**src/rtl/ahb_apb_bridge_ctrl_if.sv**
```systemverilog
// ahb_apb_bridge_ctrl_if: AHB slave-side and APB master-side signals of the bridge controller
interface ahb_apb_bridge_ctrl_if #(
  parameter int ADDR_W     = 32,
  parameter int DATA_W     = 32,
  parameter int NUM_SLAVES = 4
);
  logic                  hsel;
  logic [1:0]            htrans;
  logic                  hwrite;
  logic [ADDR_W-1:0]     haddr;
  logic [DATA_W-1:0]     hwdata;
  logic                  hready;
  logic                  hreadyout;
  logic                  hresp;
  logic [DATA_W-1:0]     hrdata;
  logic [NUM_SLAVES-1:0] psel;
  logic                  penable;
  logic                  pwrite;
  logic [ADDR_W-1:0]     paddr;
  logic [DATA_W-1:0]     pwdata;
  logic [DATA_W-1:0]     prdata;
  logic                  pready;
  logic                  pslverr;
  modport slave (
    input  hsel, htrans, hwrite, haddr, hwdata, hready, prdata, pready, pslverr,
    output hreadyout, hresp, hrdata, psel, penable, pwrite, paddr, pwdata
  );
  modport master (
    output hsel, htrans, hwrite, haddr, hwdata, hready, prdata, pready, pslverr,
    input  hreadyout, hresp, hrdata, psel, penable, pwrite, paddr, pwdata
  );
endinterface

```
**src/rtl/ahb_apb_bridge_ctrl.sv**
```systemverilog
// ahb_apb_bridge_ctrl: AHB-to-APB transfer sequencer; define APB_TIMEOUT_EN for the ACCESS-phase timeout
module ahb_apb_bridge_ctrl #(
  parameter int ADDR_W      = 32,
  parameter int DATA_W      = 32,
  parameter int NUM_SLAVES  = 4,
  parameter int SLV_SEL_LSB = 12,
  parameter int TIMEOUT_CYC = 16
) (
  input  logic hclk,
  input  logic hreset,
  ahb_apb_bridge_ctrl_if.slave bus
`ifdef APB_TIMEOUT_EN
  ,
  output logic timeout_flag
`endif
);
  localparam int SEL_W = NUM_SLAVES > 1 ? $clog2(NUM_SLAVES) : 1;
  typedef enum logic [2:0] {IDLE, CAPT, SETUP, ACCESS, DONE, ERR1, ERR2} state_t;
  state_t                r_state, w_next;
  logic [ADDR_W-1:0]     r_addr;
  logic                  r_write;
  logic [SEL_W-1:0]      r_idx;
  logic                  r_hreadyout, r_hresp, r_penable, r_pwrite;
  logic [DATA_W-1:0]     r_hrdata, r_pwdata;
  logic [NUM_SLAVES-1:0] r_psel, w_psel;
  logic [ADDR_W-1:0]     r_paddr;
  logic                  w_hreadyout, w_hresp, w_penable;
  logic                  w_accept, w_mapped, w_expire;
  logic                  w_unused_htrans;
  assign w_unused_htrans = bus.htrans[0];
  assign w_accept = bus.hsel & bus.htrans[1] & bus.hready & (r_state inside {IDLE, DONE, ERR2});
  if (NUM_SLAVES == 2 ** SEL_W) begin : g_full
    assign w_mapped = 1'b1;
  end else begin : g_part
    assign w_mapped = r_idx < SEL_W'(NUM_SLAVES);
  end
`ifdef APB_TIMEOUT_EN
  localparam int CNT_W = $clog2(TIMEOUT_CYC + 1);
  logic [CNT_W-1:0] r_tcnt;
  logic             r_tflag;
  assign w_expire = r_state == ACCESS && !bus.pready && r_tcnt == CNT_W'(TIMEOUT_CYC - 1);
  assign timeout_flag = r_tflag;
  // Count stalled ACCESS cycles per transfer; the flag is sticky until reset
  always_ff @(posedge hclk) begin
    if (hreset) begin
      r_tcnt  <= '0;
      r_tflag <= 1'b0;
    end else begin
      r_tcnt  <= w_next == SETUP ? '0 : (r_state == ACCESS && !bus.pready) ? r_tcnt + 1'b1 : r_tcnt;
      r_tflag <= r_tflag | w_expire;
    end
  end
`else
  logic w_unused_timeout;
  assign w_unused_timeout = TIMEOUT_CYC == 0;
  assign w_expire = 1'b0;
`endif
  // State register
  always_ff @(posedge hclk) begin
    if (hreset) r_state <= IDLE;
    else        r_state <= w_next;
  end
  // Next-state decode; pready beats a same-cycle timeout expiry
  always_comb begin
    w_next = r_state;
    case (r_state)
      IDLE, DONE, ERR2: w_next = w_accept ? CAPT : IDLE;
      CAPT:             w_next = w_mapped ? SETUP : ERR1;
      SETUP:            w_next = ACCESS;
      ACCESS:           w_next = bus.pready ? (bus.pslverr ? ERR1 : DONE) : w_expire ? ERR1 : ACCESS;
      ERR1:             w_next = ERR2;
      default:          w_next = IDLE;
    endcase
  end
  // Output values for the coming state, registered below so every output is a flop
  always_comb begin
    w_hreadyout = w_next inside {IDLE, DONE, ERR2};
    w_hresp     = w_next inside {ERR1, ERR2};
    w_psel      = w_next inside {SETUP, ACCESS} ? NUM_SLAVES'(1) << r_idx : '0;
    w_penable   = w_next == ACCESS;
  end
  // Output and datapath registers: address phase latch, write data capture, read data return
  always_ff @(posedge hclk) begin
    if (hreset) begin
      r_hreadyout <= 1'b1;
      r_hresp     <= 1'b0;
      r_hrdata    <= '0;
      r_psel      <= '0;
      r_penable   <= 1'b0;
      r_pwrite    <= 1'b0;
      r_paddr     <= '0;
      r_pwdata    <= '0;
      r_addr      <= '0;
      r_write     <= 1'b0;
      r_idx       <= '0;
    end else begin
      r_hreadyout <= w_hreadyout;
      r_hresp     <= w_hresp;
      r_psel      <= w_psel;
      r_penable   <= w_penable;
      if (w_accept) begin
        r_addr  <= bus.haddr;
        r_write <= bus.hwrite;
        r_idx   <= bus.haddr[SLV_SEL_LSB +: SEL_W];
      end
      if (r_state == CAPT && r_write) r_pwdata <= bus.hwdata;
      if (w_next == SETUP) begin
        r_paddr  <= r_addr;
        r_pwrite <= r_write;
      end
      if (r_state == ACCESS && bus.pready && !r_pwrite) r_hrdata <= bus.prdata;
    end
  end
  assign bus.hreadyout = r_hreadyout;
  assign bus.hresp     = r_hresp;
  assign bus.hrdata    = r_hrdata;
  assign bus.psel      = r_psel;
  assign bus.penable   = r_penable;
  assign bus.pwrite    = r_pwrite;
  assign bus.paddr     = r_paddr;
  assign bus.pwdata    = r_pwdata;
endmodule

```
**src/flat_wrapper.sv**
```systemverilog
// flat-port wrapper written by rule: the top's interface ports become plain ports
module ahb_apb_bridge_ctrl_flat 
#(
  parameter int ADDR_W      = 32,
  parameter int DATA_W      = 32,
  parameter int NUM_SLAVES  = 4,
  parameter int SLV_SEL_LSB = 12,
  parameter int TIMEOUT_CYC = 16
)
  (hclk, hreset, bus_hsel, bus_htrans, bus_hwrite, bus_haddr, bus_hwdata, bus_hready, bus_prdata, bus_pready, bus_pslverr, bus_hreadyout, bus_hresp, bus_hrdata, bus_psel, bus_penable, bus_pwrite, bus_paddr, bus_pwdata);
  ahb_apb_bridge_ctrl_if #(.ADDR_W(ADDR_W), .DATA_W(DATA_W), .NUM_SLAVES(NUM_SLAVES)) bus_i ();
  input  logic hclk;
  input  logic hreset;
  input wire logic [$bits(bus_i.hsel)-1:0] bus_hsel;
  input wire logic [$bits(bus_i.htrans)-1:0] bus_htrans;
  input wire logic [$bits(bus_i.hwrite)-1:0] bus_hwrite;
  input wire logic [$bits(bus_i.haddr)-1:0] bus_haddr;
  input wire logic [$bits(bus_i.hwdata)-1:0] bus_hwdata;
  input wire logic [$bits(bus_i.hready)-1:0] bus_hready;
  input wire logic [$bits(bus_i.prdata)-1:0] bus_prdata;
  input wire logic [$bits(bus_i.pready)-1:0] bus_pready;
  input wire logic [$bits(bus_i.pslverr)-1:0] bus_pslverr;
  output wire logic [$bits(bus_i.hreadyout)-1:0] bus_hreadyout;
  output wire logic [$bits(bus_i.hresp)-1:0] bus_hresp;
  output wire logic [$bits(bus_i.hrdata)-1:0] bus_hrdata;
  output wire logic [$bits(bus_i.psel)-1:0] bus_psel;
  output wire logic [$bits(bus_i.penable)-1:0] bus_penable;
  output wire logic [$bits(bus_i.pwrite)-1:0] bus_pwrite;
  output wire logic [$bits(bus_i.paddr)-1:0] bus_paddr;
  output wire logic [$bits(bus_i.pwdata)-1:0] bus_pwdata;
  assign bus_i.hsel = bus_hsel;
  assign bus_i.htrans = bus_htrans;
  assign bus_i.hwrite = bus_hwrite;
  assign bus_i.haddr = bus_haddr;
  assign bus_i.hwdata = bus_hwdata;
  assign bus_i.hready = bus_hready;
  assign bus_i.prdata = bus_prdata;
  assign bus_i.pready = bus_pready;
  assign bus_i.pslverr = bus_pslverr;
  assign bus_hreadyout = bus_i.hreadyout;
  assign bus_hresp = bus_i.hresp;
  assign bus_hrdata = bus_i.hrdata;
  assign bus_psel = bus_i.psel;
  assign bus_penable = bus_i.penable;
  assign bus_pwrite = bus_i.pwrite;
  assign bus_paddr = bus_i.paddr;
  assign bus_pwdata = bus_i.pwdata;
  ahb_apb_bridge_ctrl #(.ADDR_W(ADDR_W), .DATA_W(DATA_W), .NUM_SLAVES(NUM_SLAVES), .SLV_SEL_LSB(SLV_SEL_LSB), .TIMEOUT_CYC(TIMEOUT_CYC)) u_core (.hclk(hclk), .hreset(hreset), .bus(bus_i));
endmodule
```
**config.mk**
```make
export PLATFORM = asap7
export DESIGN_NAME = ahb_apb_bridge_ctrl_flat
export DESIGN_NICKNAME = d
export VERILOG_FILES = /design/src/rtl/ahb_apb_bridge_ctrl_if.sv /design/src/rtl/ahb_apb_bridge_ctrl.sv /design/src/flat_wrapper.sv
export SDC_FILE = /design/constraint.sdc
export NUM_CORES = 1
export LEC_CHECK = 0
export BUFFER_PORTS_ARGS = -buffer_cell BUFx2_ASAP7_75t_R
export CAP_MARGIN = 40
export CORE_UTILIZATION = 53
export CORNER = TC
export CTS_BUF_LIST = BUFx4_ASAP7_75t_R BUFx8_ASAP7_75t_R
export DETAILED_ROUTE_END_ITERATION = 16
export MAX_ROUTING_LAYER = M5
export PLACE_DENSITY_LB_ADDON = 0.05
export SYNTH_ARGS = -nofsm -noshare
export SYNTH_HDL_FRONTEND = slang
export SYNTH_SLANG_ARGS = --single-unit
```
**constraint.sdc**
```tcl
# times in ps, capacitances in fF
create_clock -name hclk -period 300 [get_ports hclk]
set_input_delay 30 -clock hclk [delete_from_list [all_inputs] [get_ports hclk]]
set_output_delay 30 -clock hclk [all_outputs]
set_load 0.5 [all_outputs]
```
**asap7_excerpts/config.mk**
```make
# Some lines of asap7/config.mk
# The design's config.mk overrides what is set with ?=.
export DONT_USE_CELLS          = *x1p*_ASAP7* *xp*_ASAP7*
export DONT_USE_CELLS          += SDF* ICG*
export IO_PLACER_H             ?= M4
export IO_PLACER_V             ?= M5
export MIN_ROUTING_LAYER       ?= M2
export MIN_CLK_ROUTING_LAYER   ?= M4
export MAX_ROUTING_LAYER       ?= M7
```
**asap7_excerpts/tech.lef**
```lef
# Some lines of asap7/lef/asap7_tech_1x_201209.lef
LAYER M2
  TYPE ROUTING ;
  DIRECTION HORIZONTAL ;
  WIDTH 0.018 ;
  PITCH 0.045 0.036 ;
END M2
LAYER M3
  TYPE ROUTING ;
  DIRECTION VERTICAL ;
  PITCH 0.036 ;
  WIDTH 0.018 ;
END M3
LAYER M4
  TYPE ROUTING ;
  DIRECTION HORIZONTAL ;
  PITCH 0.048 ;
  WIDTH 0.024 ;
END M4
LAYER M5
  TYPE ROUTING ;
  DIRECTION VERTICAL ;
  PITCH 0.048 ;
  WIDTH 0.024 ;
END M5
LAYER M6
  TYPE ROUTING ;
  DIRECTION HORIZONTAL ;
  PITCH 0.064 ;
  WIDTH 0.032 ;
END M6
LAYER M7
  TYPE ROUTING ;
  DIRECTION VERTICAL ;
  PITCH 0.064 ;
  WIDTH 0.032 ;
  TYPE ROUTING ;
  DIRECTION VERTICAL ;
END M7
# Some lines of asap7/lef/asap7sc7p5t_28_R_1x_220121a.lef
SITE asap7sc7p5t
  CLASS CORE ;
  SIZE 0.054 BY 0.270 ;
END asap7sc7p5t
```
**asap7_excerpts/setRC.tcl**
```tcl
# Some lines of asap7/setRC.tcl
# Resistance in kohm and capacitance in fF, per um of wire. Final timing uses extracted values instead.
set_layer_rc -layer M2 -resistance 4.62311E-02 -capacitance 1.84542E-01
set_layer_rc -layer M3 -resistance 3.63251E-02 -capacitance 1.53955E-01
set_layer_rc -layer M4 -resistance 2.03083E-02 -capacitance 1.89434E-01
set_layer_rc -layer M5 -resistance 1.93005E-02 -capacitance 1.71593E-01
set_layer_rc -layer M6 -resistance 1.18619E-02 -capacitance 1.76146E-01
set_layer_rc -layer M7 -resistance 1.25311E-02 -capacitance 1.47030E-01
set_wire_rc -signal -resistance 3.23151E-02 -capacitance 1.73323E-01
set_wire_rc -clock -resistance 5.13971E-02 -capacitance 1.44549E-01
```
**asap7_excerpts/cells.lib**
```liberty
/* Excerpt of the cell library that the flow read, with its values unchanged. It holds, for a
   selection of cell families, the type with the most instances after synthesis. It also covers part
   of the worst setup path after layout. Some of that path's arcs have their delay table, in full.
   Further tables are examples, with their first few index points only. All files have the units and
   conditions of the first. Other cells, attributes and tables are omitted. */
/* asap7/lib/NLDM/asap7sc7p5t_INVBUF_RVT_TT_nldm_220122.lib.gz */
library (asap7sc7p5t_INVBUF_RVT_TT_nldm_211120) {
  delay_model : table_lookup;
  capacitive_load_unit (1,ff);
  leakage_power_unit : "1pW";
  time_unit : "1ps";
  voltage_unit : "1V";
  input_threshold_pct_fall : 50;
  input_threshold_pct_rise : 50;
  nom_temperature : 25;
  nom_voltage : 0.7;
  output_threshold_pct_fall : 50;
  output_threshold_pct_rise : 50;
  slew_lower_threshold_pct_fall : 10;
  slew_lower_threshold_pct_rise : 10;
  slew_upper_threshold_pct_fall : 90;
  slew_upper_threshold_pct_rise : 90;
  operating_conditions (PVT_0P7V_25C) {
    process : 1;
    temperature : 25;
    voltage : 0.7;
  }
  lu_table_template (delay_template_7x7_x1) {
    variable_1 : input_net_transition;
    variable_2 : total_output_net_capacitance;
  }
  cell (BUFx6f_ASAP7_75t_R) {
    area : 0.1458;
    pin (Y) {
      direction : output;
      function : "A";
      timing () {
        related_pin : "A";
        timing_sense : positive_unate;
        timing_type : combinational;
        cell_fall (delay_template_7x7_x1) {
          index_1 ("5, 10, 20, 40, 80, 160, 320");
          index_2 ("2.88, 5.76, 11.52, 23.04, 46.08, 92.16, 184.32");
          values ( \
            "15.8558, 18.1043, 21.8641, 28.5753, 41.4033, 66.7055, 117.228", \
            "17.6858, 19.9362, 23.7036, 30.4251, 43.2495, 68.5685, 119.083", \
            "21.2604, 23.4789, 27.2467, 33.9522, 46.7578, 72.028, 122.543", \
            "27.2737, 29.6023, 33.501, 40.2615, 53.0502, 78.4474, 128.971", \
            "35.5785, 38.1133, 42.1747, 49.1103, 61.9839, 87.2891, 137.748", \
            "46.8189, 49.6562, 54.0969, 61.3466, 74.2953, 99.6163, 150.213", \
            "62.2754, 65.5446, 70.569, 78.3292, 91.6669, 116.761, 167" \
          );
        }
      }
    }
    pin (A) {
      direction : input;
      capacitance : 1.20287;
      rise_capacitance : 1.20169;
      fall_capacitance : 1.20287;
    }
  }
  cell (INVx1_ASAP7_75t_R) {
    area : 0.04374;
    leakage_power () {
      value : 51.1588;
    }
    pin (Y) {
      direction : output;
      function : "!A";
    }
    pin (A) {
      direction : input;
      capacitance : 0.619928;
      rise_capacitance : 0.619928;
      fall_capacitance : 0.619647;
    }
  }
}
/* asap7/lib/NLDM/asap7sc7p5t_OA_RVT_TT_nldm_211120.lib.gz */
library (asap7sc7p5t_OA_RVT_TT_nldm_211120) {
  power_lut_template (power_template_7x7_x1) {
    variable_1 : input_transition_time;
    variable_2 : total_output_net_capacitance;
  }
  cell (OA211x2_ASAP7_75t_R) {
    area : 0.11664;
    leakage_power () {
      value : 158.446;
    }
    pin (Y) {
      direction : output;
      function : "(A1 * B * C) + (A2 * B * C)";
      internal_power () {
        related_pin : "C";
        when : "(!A1 * A2 * B)";
        rise_power (power_template_7x7_x1) {
          index_1 ("5, 10");
          index_2 ("1.44, 2.88");
          values ( \
            "0.182451, 0.188444", \
            "0.18054, 0.186668" \
          );
        }
      }
    }
    pin (A1) {
      direction : input;
      capacitance : 0.488092;
      rise_capacitance : 0.483123;
      fall_capacitance : 0.488092;
    }
    pin (A2) {
      direction : input;
      capacitance : 0.516908;
      rise_capacitance : 0.516651;
      fall_capacitance : 0.516908;
    }
    pin (B) {
      direction : input;
      capacitance : 0.393812;
      rise_capacitance : 0.393812;
      fall_capacitance : 0.387549;
    }
    pin (C) {
      direction : input;
      capacitance : 0.404454;
      rise_capacitance : 0.404454;
      fall_capacitance : 0.395856;
    }
  }
}
/* asap7/lib/NLDM/asap7sc7p5t_SEQ_RVT_TT_nldm_220123.lib */
library (asap7sc7p5t_SEQ_RVT_TT_nldm_220123) {
  power_lut_template (passive_power_template_7x1) {
    variable_1 : input_transition_time;
  }
  cell (DFFHQNx1_ASAP7_75t_R) {
    area : 0.2916;
    leakage_power () {
      value : 229.737;
    }
    pin (QN) {
      direction : output;
      function : "IQN";
    }
    pin (CLK) {
      direction : input;
      capacitance : 0.474736;
      rise_capacitance : 0.474467;
      fall_capacitance : 0.474736;
      internal_power () {
        when : "(!D * !QN)";
        fall_power (passive_power_template_7x1) {
          index_1 ("5, 10, 20");
          values ( \
            "0.573837, 0.570405, 0.564506" \
          );
        }
      }
    }
    pin (D) {
      direction : input;
      capacitance : 0.558822;
      rise_capacitance : 0.558822;
      fall_capacitance : 0.555706;
    }
    ff (IQN,IQNN) {
      clocked_on : "CLK";
      next_state : "!D";
    }
  }
}
/* asap7/lib/NLDM/asap7sc7p5t_SIMPLE_RVT_TT_nldm_211120.lib.gz */
library (asap7sc7p5t_SIMPLE_RVT_TT_nldm_211120) {
  lu_table_template (delay_template_7x7_x1) {
    variable_1 : input_net_transition;
    variable_2 : total_output_net_capacitance;
  }
  cell (AND4x1_ASAP7_75t_R) {
    area : 0.10206;
    pin (Y) {
      direction : output;
      function : "(A * B * C * D)";
      timing () {
        related_pin : "A";
        timing_sense : positive_unate;
        timing_type : combinational;
        cell_rise (delay_template_7x7_x1) {
          index_1 ("5, 10, 20, 40, 80, 160, 320");
          index_2 ("0.72, 1.44, 2.88, 5.76, 11.52, 23.04, 46.08");
          values ( \
            "26.4162, 30.5538, 37.5555, 49.8117, 72.9478, 118.481, 209.32", \
            "27.5484, 31.7214, 38.6715, 50.9295, 74.0567, 119.622, 210.427", \
            "30.1695, 34.3027, 41.2806, 53.5437, 76.6847, 122.23, 213.064", \
            "35.3455, 39.5415, 46.5247, 58.8428, 82.0134, 127.564, 218.403", \
            "42.5399, 46.7576, 53.8977, 66.5194, 89.9489, 135.52, 226.378", \
            "53.2209, 57.5079, 64.6794, 77.1649, 100.572, 146.763, 237.737", \
            "67.9885, 72.8673, 80.2046, 92.7084, 116.077, 162.231, 253.796" \
          );
        }
      }
    }
    pin (A) {
      direction : input;
      capacitance : 0.59462;
      rise_capacitance : 0.593463;
      fall_capacitance : 0.59462;
    }
    pin (B) {
      direction : input;
      capacitance : 0.552521;
      rise_capacitance : 0.552521;
      fall_capacitance : 0.541169;
    }
    pin (C) {
      direction : input;
      capacitance : 0.549304;
      rise_capacitance : 0.549304;
      fall_capacitance : 0.53609;
    }
    pin (D) {
      direction : input;
      capacitance : 0.567779;
      rise_capacitance : 0.567779;
      fall_capacitance : 0.554802;
    }
  }
  cell (NAND2x1_ASAP7_75t_R) {
    area : 0.08748;
    leakage_power () {
      value : 91.2355;
    }
    pin (Y) {
      direction : output;
      function : "(!A) + (!B)";
    }
    pin (A) {
      direction : input;
      capacitance : 0.990183;
      rise_capacitance : 0.990183;
      fall_capacitance : 0.953971;
    }
    pin (B) {
      direction : input;
      capacitance : 0.990331;
      rise_capacitance : 0.988843;
      fall_capacitance : 0.990331;
    }
  }
}
```
* Cells and area after synthesis, for the excerpt's cell types
Cells by type:
- DFFHQNx1 | number 140, area of all instances 40.824 um^2
- NAND2x1 | number 131, area of all instances 11.460 um^2
- OA211x2 | number 130, area of all instances 15.163 um^2
- INVx1 | number 109, area of all instances 4.768 um^2
- BUFx6f | number 7, area of all instances 1.021 um^2
- AND4x1 | number 1, area of all instances 0.102 um^2
- types not in the excerpt (14) | number 67, area of all instances 6.313 um^2
- total | number 585, area of all instances 79.651 um^2

* Worst setup path after layout, arc by arc
Loads are pin plus wire capacitance. Wire resistance can move a delay away from a plain table lookup.
Launch: path kind reg2reg, launch clock arrival 76.4 ps
Arc by arc:
- DFFHQNx1 | pins CLK -> QN, transitions rise -> rise, wire delay to the input 0.0 ps, input transition 15.9 ps, load 2.72 fF, cell delay 62.3 ps, output arrival 138.7 ps
- AND4x1 | pins A -> Y, transitions rise -> rise, wire delay to the input 0.3 ps, input transition 36.2 ps, load 3.48 fF, cell delay 47.7 ps, output arrival 186.7 ps
- OAI21x1 | pins B -> Y, transitions rise -> fall, wire delay to the input 0.9 ps, input transition 39.4 ps, load 1.31 fF, cell delay 18.7 ps, output arrival 206.2 ps
- BUFx6f | pins A -> Y, transitions fall -> fall, wire delay to the input 0.1 ps, input transition 20.3 ps, load 59.19 fF, cell delay 33.1 ps, output arrival 239.4 ps
- NAND2x1 | pins B -> Y, transitions fall -> rise, wire delay to the input 49.7 ps, input transition 167.4 ps, load 0.80 fF, cell delay 35.1 ps, output arrival 324.2 ps
- OA211x2 | pins B -> Y, transitions rise -> rise, wire delay to the input 0.1 ps, input transition 37.8 ps, load 0.98 fF, cell delay 33.4 ps, output arrival 357.7 ps
End of the path: arrival time 357.8 ps, data required time 363.3 ps, path slack 5.5 ps

==> metrics.txt <==
CP startpoint=u_core.r_state[0]; synth-to-layout area growth=41.6%; Placeable Area=around 150 um^2; GRT overflow=0; Post-synth top cells=DFFHQNx1 (140), NAND2x1 (131), OA211x2 (130), INVx1 (109), BUFx2 (20); H-tree Lvls=4; global-route wire length before repair=2890 um; ANT nets after route=0; CTS tree=done; switching power=approximately 0.28 mW; vias per cell=between 6 and 7; Worst-Margin Slew=~180 ps; max_slew headroom=~44%; Initial DRC Count=between 200 and 250; crit-path max FO=66; largest family of logic cells by synthesized area=compound AO/OA/AOI/OAI gates; TritonRoute pass-1 iters=4; max_cap viols=0; sw frac=about a quarter; WL M4=183 um; Synth area leader=DFFHQNx1; Simple-Gate Fraction of Synth Area=roughly 16%; adder-cell share of the synthesized area=0%; max-slew violations=0; I/O Pins=roughly 210; Final GP Congestion=between 0.6 and 0.7; worst vdd rail ir drop=approximately 4.2 mV; syn_nets=690; CTS buffer count=17; nets=around 1,100; CP max stage cell=DFFHQNx1; WL M3=slightly below 900 um; wire length on M2=about 660 um; post-synthesis xor/xnor area fraction=0%; Data arrival, critical path=358 ps; clk buf depth=2; Die Y=14.3 um; Internal Power=between 0.8 and 0.9 mW; total power=1.18 mW; clock power share=37.1%; largest net degree at the start of global routing=75; crit-path cells=AND4x1, OAI21x1, BUFx6f, NAND2x1, OA211x2; minimum clock period=between 200 and 300 ps; fmax=around 3400 MHz; top-count cell post-synth=DFFHQNx1; Total GRT Usage=around 14%; routed vias=around 6,600; clock skew=~4 ps; reg2reg end=u_core.r_addr[25]; Post-CTS Setup Bufs=0; fin util=76.1%; final setup vio count=0; Buf/Inv on CP=1; Worst Setup EP=u_core.r_addr[25]; status=completed; row count=45; Final Hold Fails=0; Sum Neg Setup Slack=0 ps; total wire length=roughly 1800 um; hpwl dp=1100 um; number of global-route vias before repair=6,309; FFs w/ async S/R, synth=0%; DIE AREA=roughly 200 um^2; #FFs+latches synth=140; Synth top area share=51.3%; Crit. End Element=register; top post-synthesis cells by area=DFFHQNx1 (51%), OA211x2 (19%), NAND2x1 (14%); worst r2r src=u_core.r_state[0]; critical path startpoint category=register; Starting Density=53.7%; Clock Sinks=140; Reg power frac=between 50% and 60%; final period utilization=between 90% and 100%; Avg WL per Cell=~1.7 um; root buffer cell=BUFx4; antenna cells=0; Comb power frac=about an eighth; Critical Path RT=about 360 ps; share of cells above drive strength 1=just under 60%; RSZ-0062 raised after global routing=no; Pwr Density=between 10,000 and 15,000 nW/um^2; post-synthesis compound-gate area fraction=between 20% and 30%; Crit. path cell count=5; worst hold path type=input port to register; Leak=between 100 and 150 nW; slowest stage delay, CP=62 ps; syn avg cell area=approximately 0.14 um^2; die outline width=between 10 and 15 um; R2R Setup Slk=5 ps; cells after synthesis=slightly below 600; clock-pin slew on the worst setup and hold paths=about 16 ps; hold slack=12.3 ps; drt drc=0; kind of critical path=register to register; Largest delay share family, worst path=simple AND/OR/NAND/NOR gates; synth unique cells=20; Post-synth top flop=DFFHQNx1; Clk Latency, worst-skew pair=around 77 ps; synth warn=1; Port Buffers=207; Cell Area, Synth=between 70 and 80 um^2; post-synthesis sequential area ratio=between 50 and 60%; worst reg2reg path depth=5
worst min path at each step:
stage | from | depth (start not counted) | endpoint | slack (ps)
2_1_floorplan | hreset | 1 | u_core.bus.pwrite | 27
3_3_place_gp | hreset | 2 | u_core.bus.pwrite | 50
3_5_place_dp | hreset | 2 | u_core.bus.pwrite | 50
4_1_cts | bus_hwdata[27] | 2 | u_core.bus.pwdata[27] | -16
5_1_grt | bus_pslverr | 4 | u_core.bus.hreadyout | 9
6_report | bus_pslverr | 4 | u_core.bus.hreadyout | 12
power groups by stage:
stage | clock [mW] | sequential (mW) | combinational [mW]
global route | 0.456 | 0.593 | 0.153
finish | 0.437 | 0.594 | 0.146
floorplan | 0 | 0.611 | 0.0648
detailed placement | 0 | 0.612 | 0.100
global placement | 0 | 0.612 | 0.0993
CTS | 0.441 | 0.594 | 0.139
repair_timing:
| item | in CTS | in global routing |
|---|---|---|
| gates resized for setup | 0 | 0 |
| hold endpoints to repair | 100 | 19 |
| hold buffers | 177 | 21 |
layout by cell type, fill, tap and decap left out, types with 2 or more instances in the layout:
master	Yosys	final
BUFx3	15	5
BUFx4	0	2
DFFHQNx1	140	140
BUFx8	0	18
OR5x1	2	2
INVx5	0	3
INVx2	2	8
BUFx6f	7	5
OA211x2	130	130
BUFx2	20	405
INVx1	109	108
AND3x1	9	9
OR3x1	2	2
INVx4	0	2
NAND2x1	131	131
OA21x2	7	7
OR4x1	2	2
stage by stage:
step / instances / setup WS [ps] / area, um^2
after global placement: 848 / 46.9 / 94.2
after global routing: 1077 / 14.1 / 113
after floorplan: 585 / 48.5 / 79.7
final: 1077 / 5.46 / 113
after detailed placement: 848 / 45.3 / 94.2
after CTS: 1056 / 46.2 / 111
flip-flops by register name, summed over array words and instances (netlist names):
signal,flops
u_core.bus.hreadyout,1
u_core.r_state,3
u_core.bus.pwdata,32
u_core.bus.psel,4
u_core.bus.hresp,1
u_core.bus.paddr,32
u_core.r_addr,31
u_core.bus.pwrite,1
u_core.bus.penable,1
u_core.bus.hrdata,32
u_core.r_write,1
u_core.r_idx,1
metal layers:
metal / up-vias / GRT usage, % / share of wire [%]
M1: 2683 / - / -
M2: 3374 / 22.2 / 36
M3: 416 / 20.5 / 48
M4: 131 / 5.07 / 10
M5: 0 / 4.88 / 5.2
M6: 0 / - / 0
M7: - / - / 0
cell type report:
class,count,area (um^2)
Sequential cell,140,40.8
Tap cell,90,2.62
Fill cell,688,35.5
Clock buffer,20,3.35
Timing Repair Buffer,416,30.9
Inverter,111,4.90
Multi-Input combinational cell,289,29.4
Clock inverter,11,0.846
logic make-up after synthesis:
family	Yosys count
flip-flops	140
AND/OR/NAND/NOR	149
AO/OA/AOI/OAI	140
buffers and inverters	156
worst register-to-register path, stage delays in order, from the launching register on:
cell and delay [ps]:
DFFHQNx1 62, AND4x1 48, OAI21x1 20, BUFx6f 33, NAND2x1 85, OA211x2 34
No activity file was read; power rests on OpenSTA's default activity.
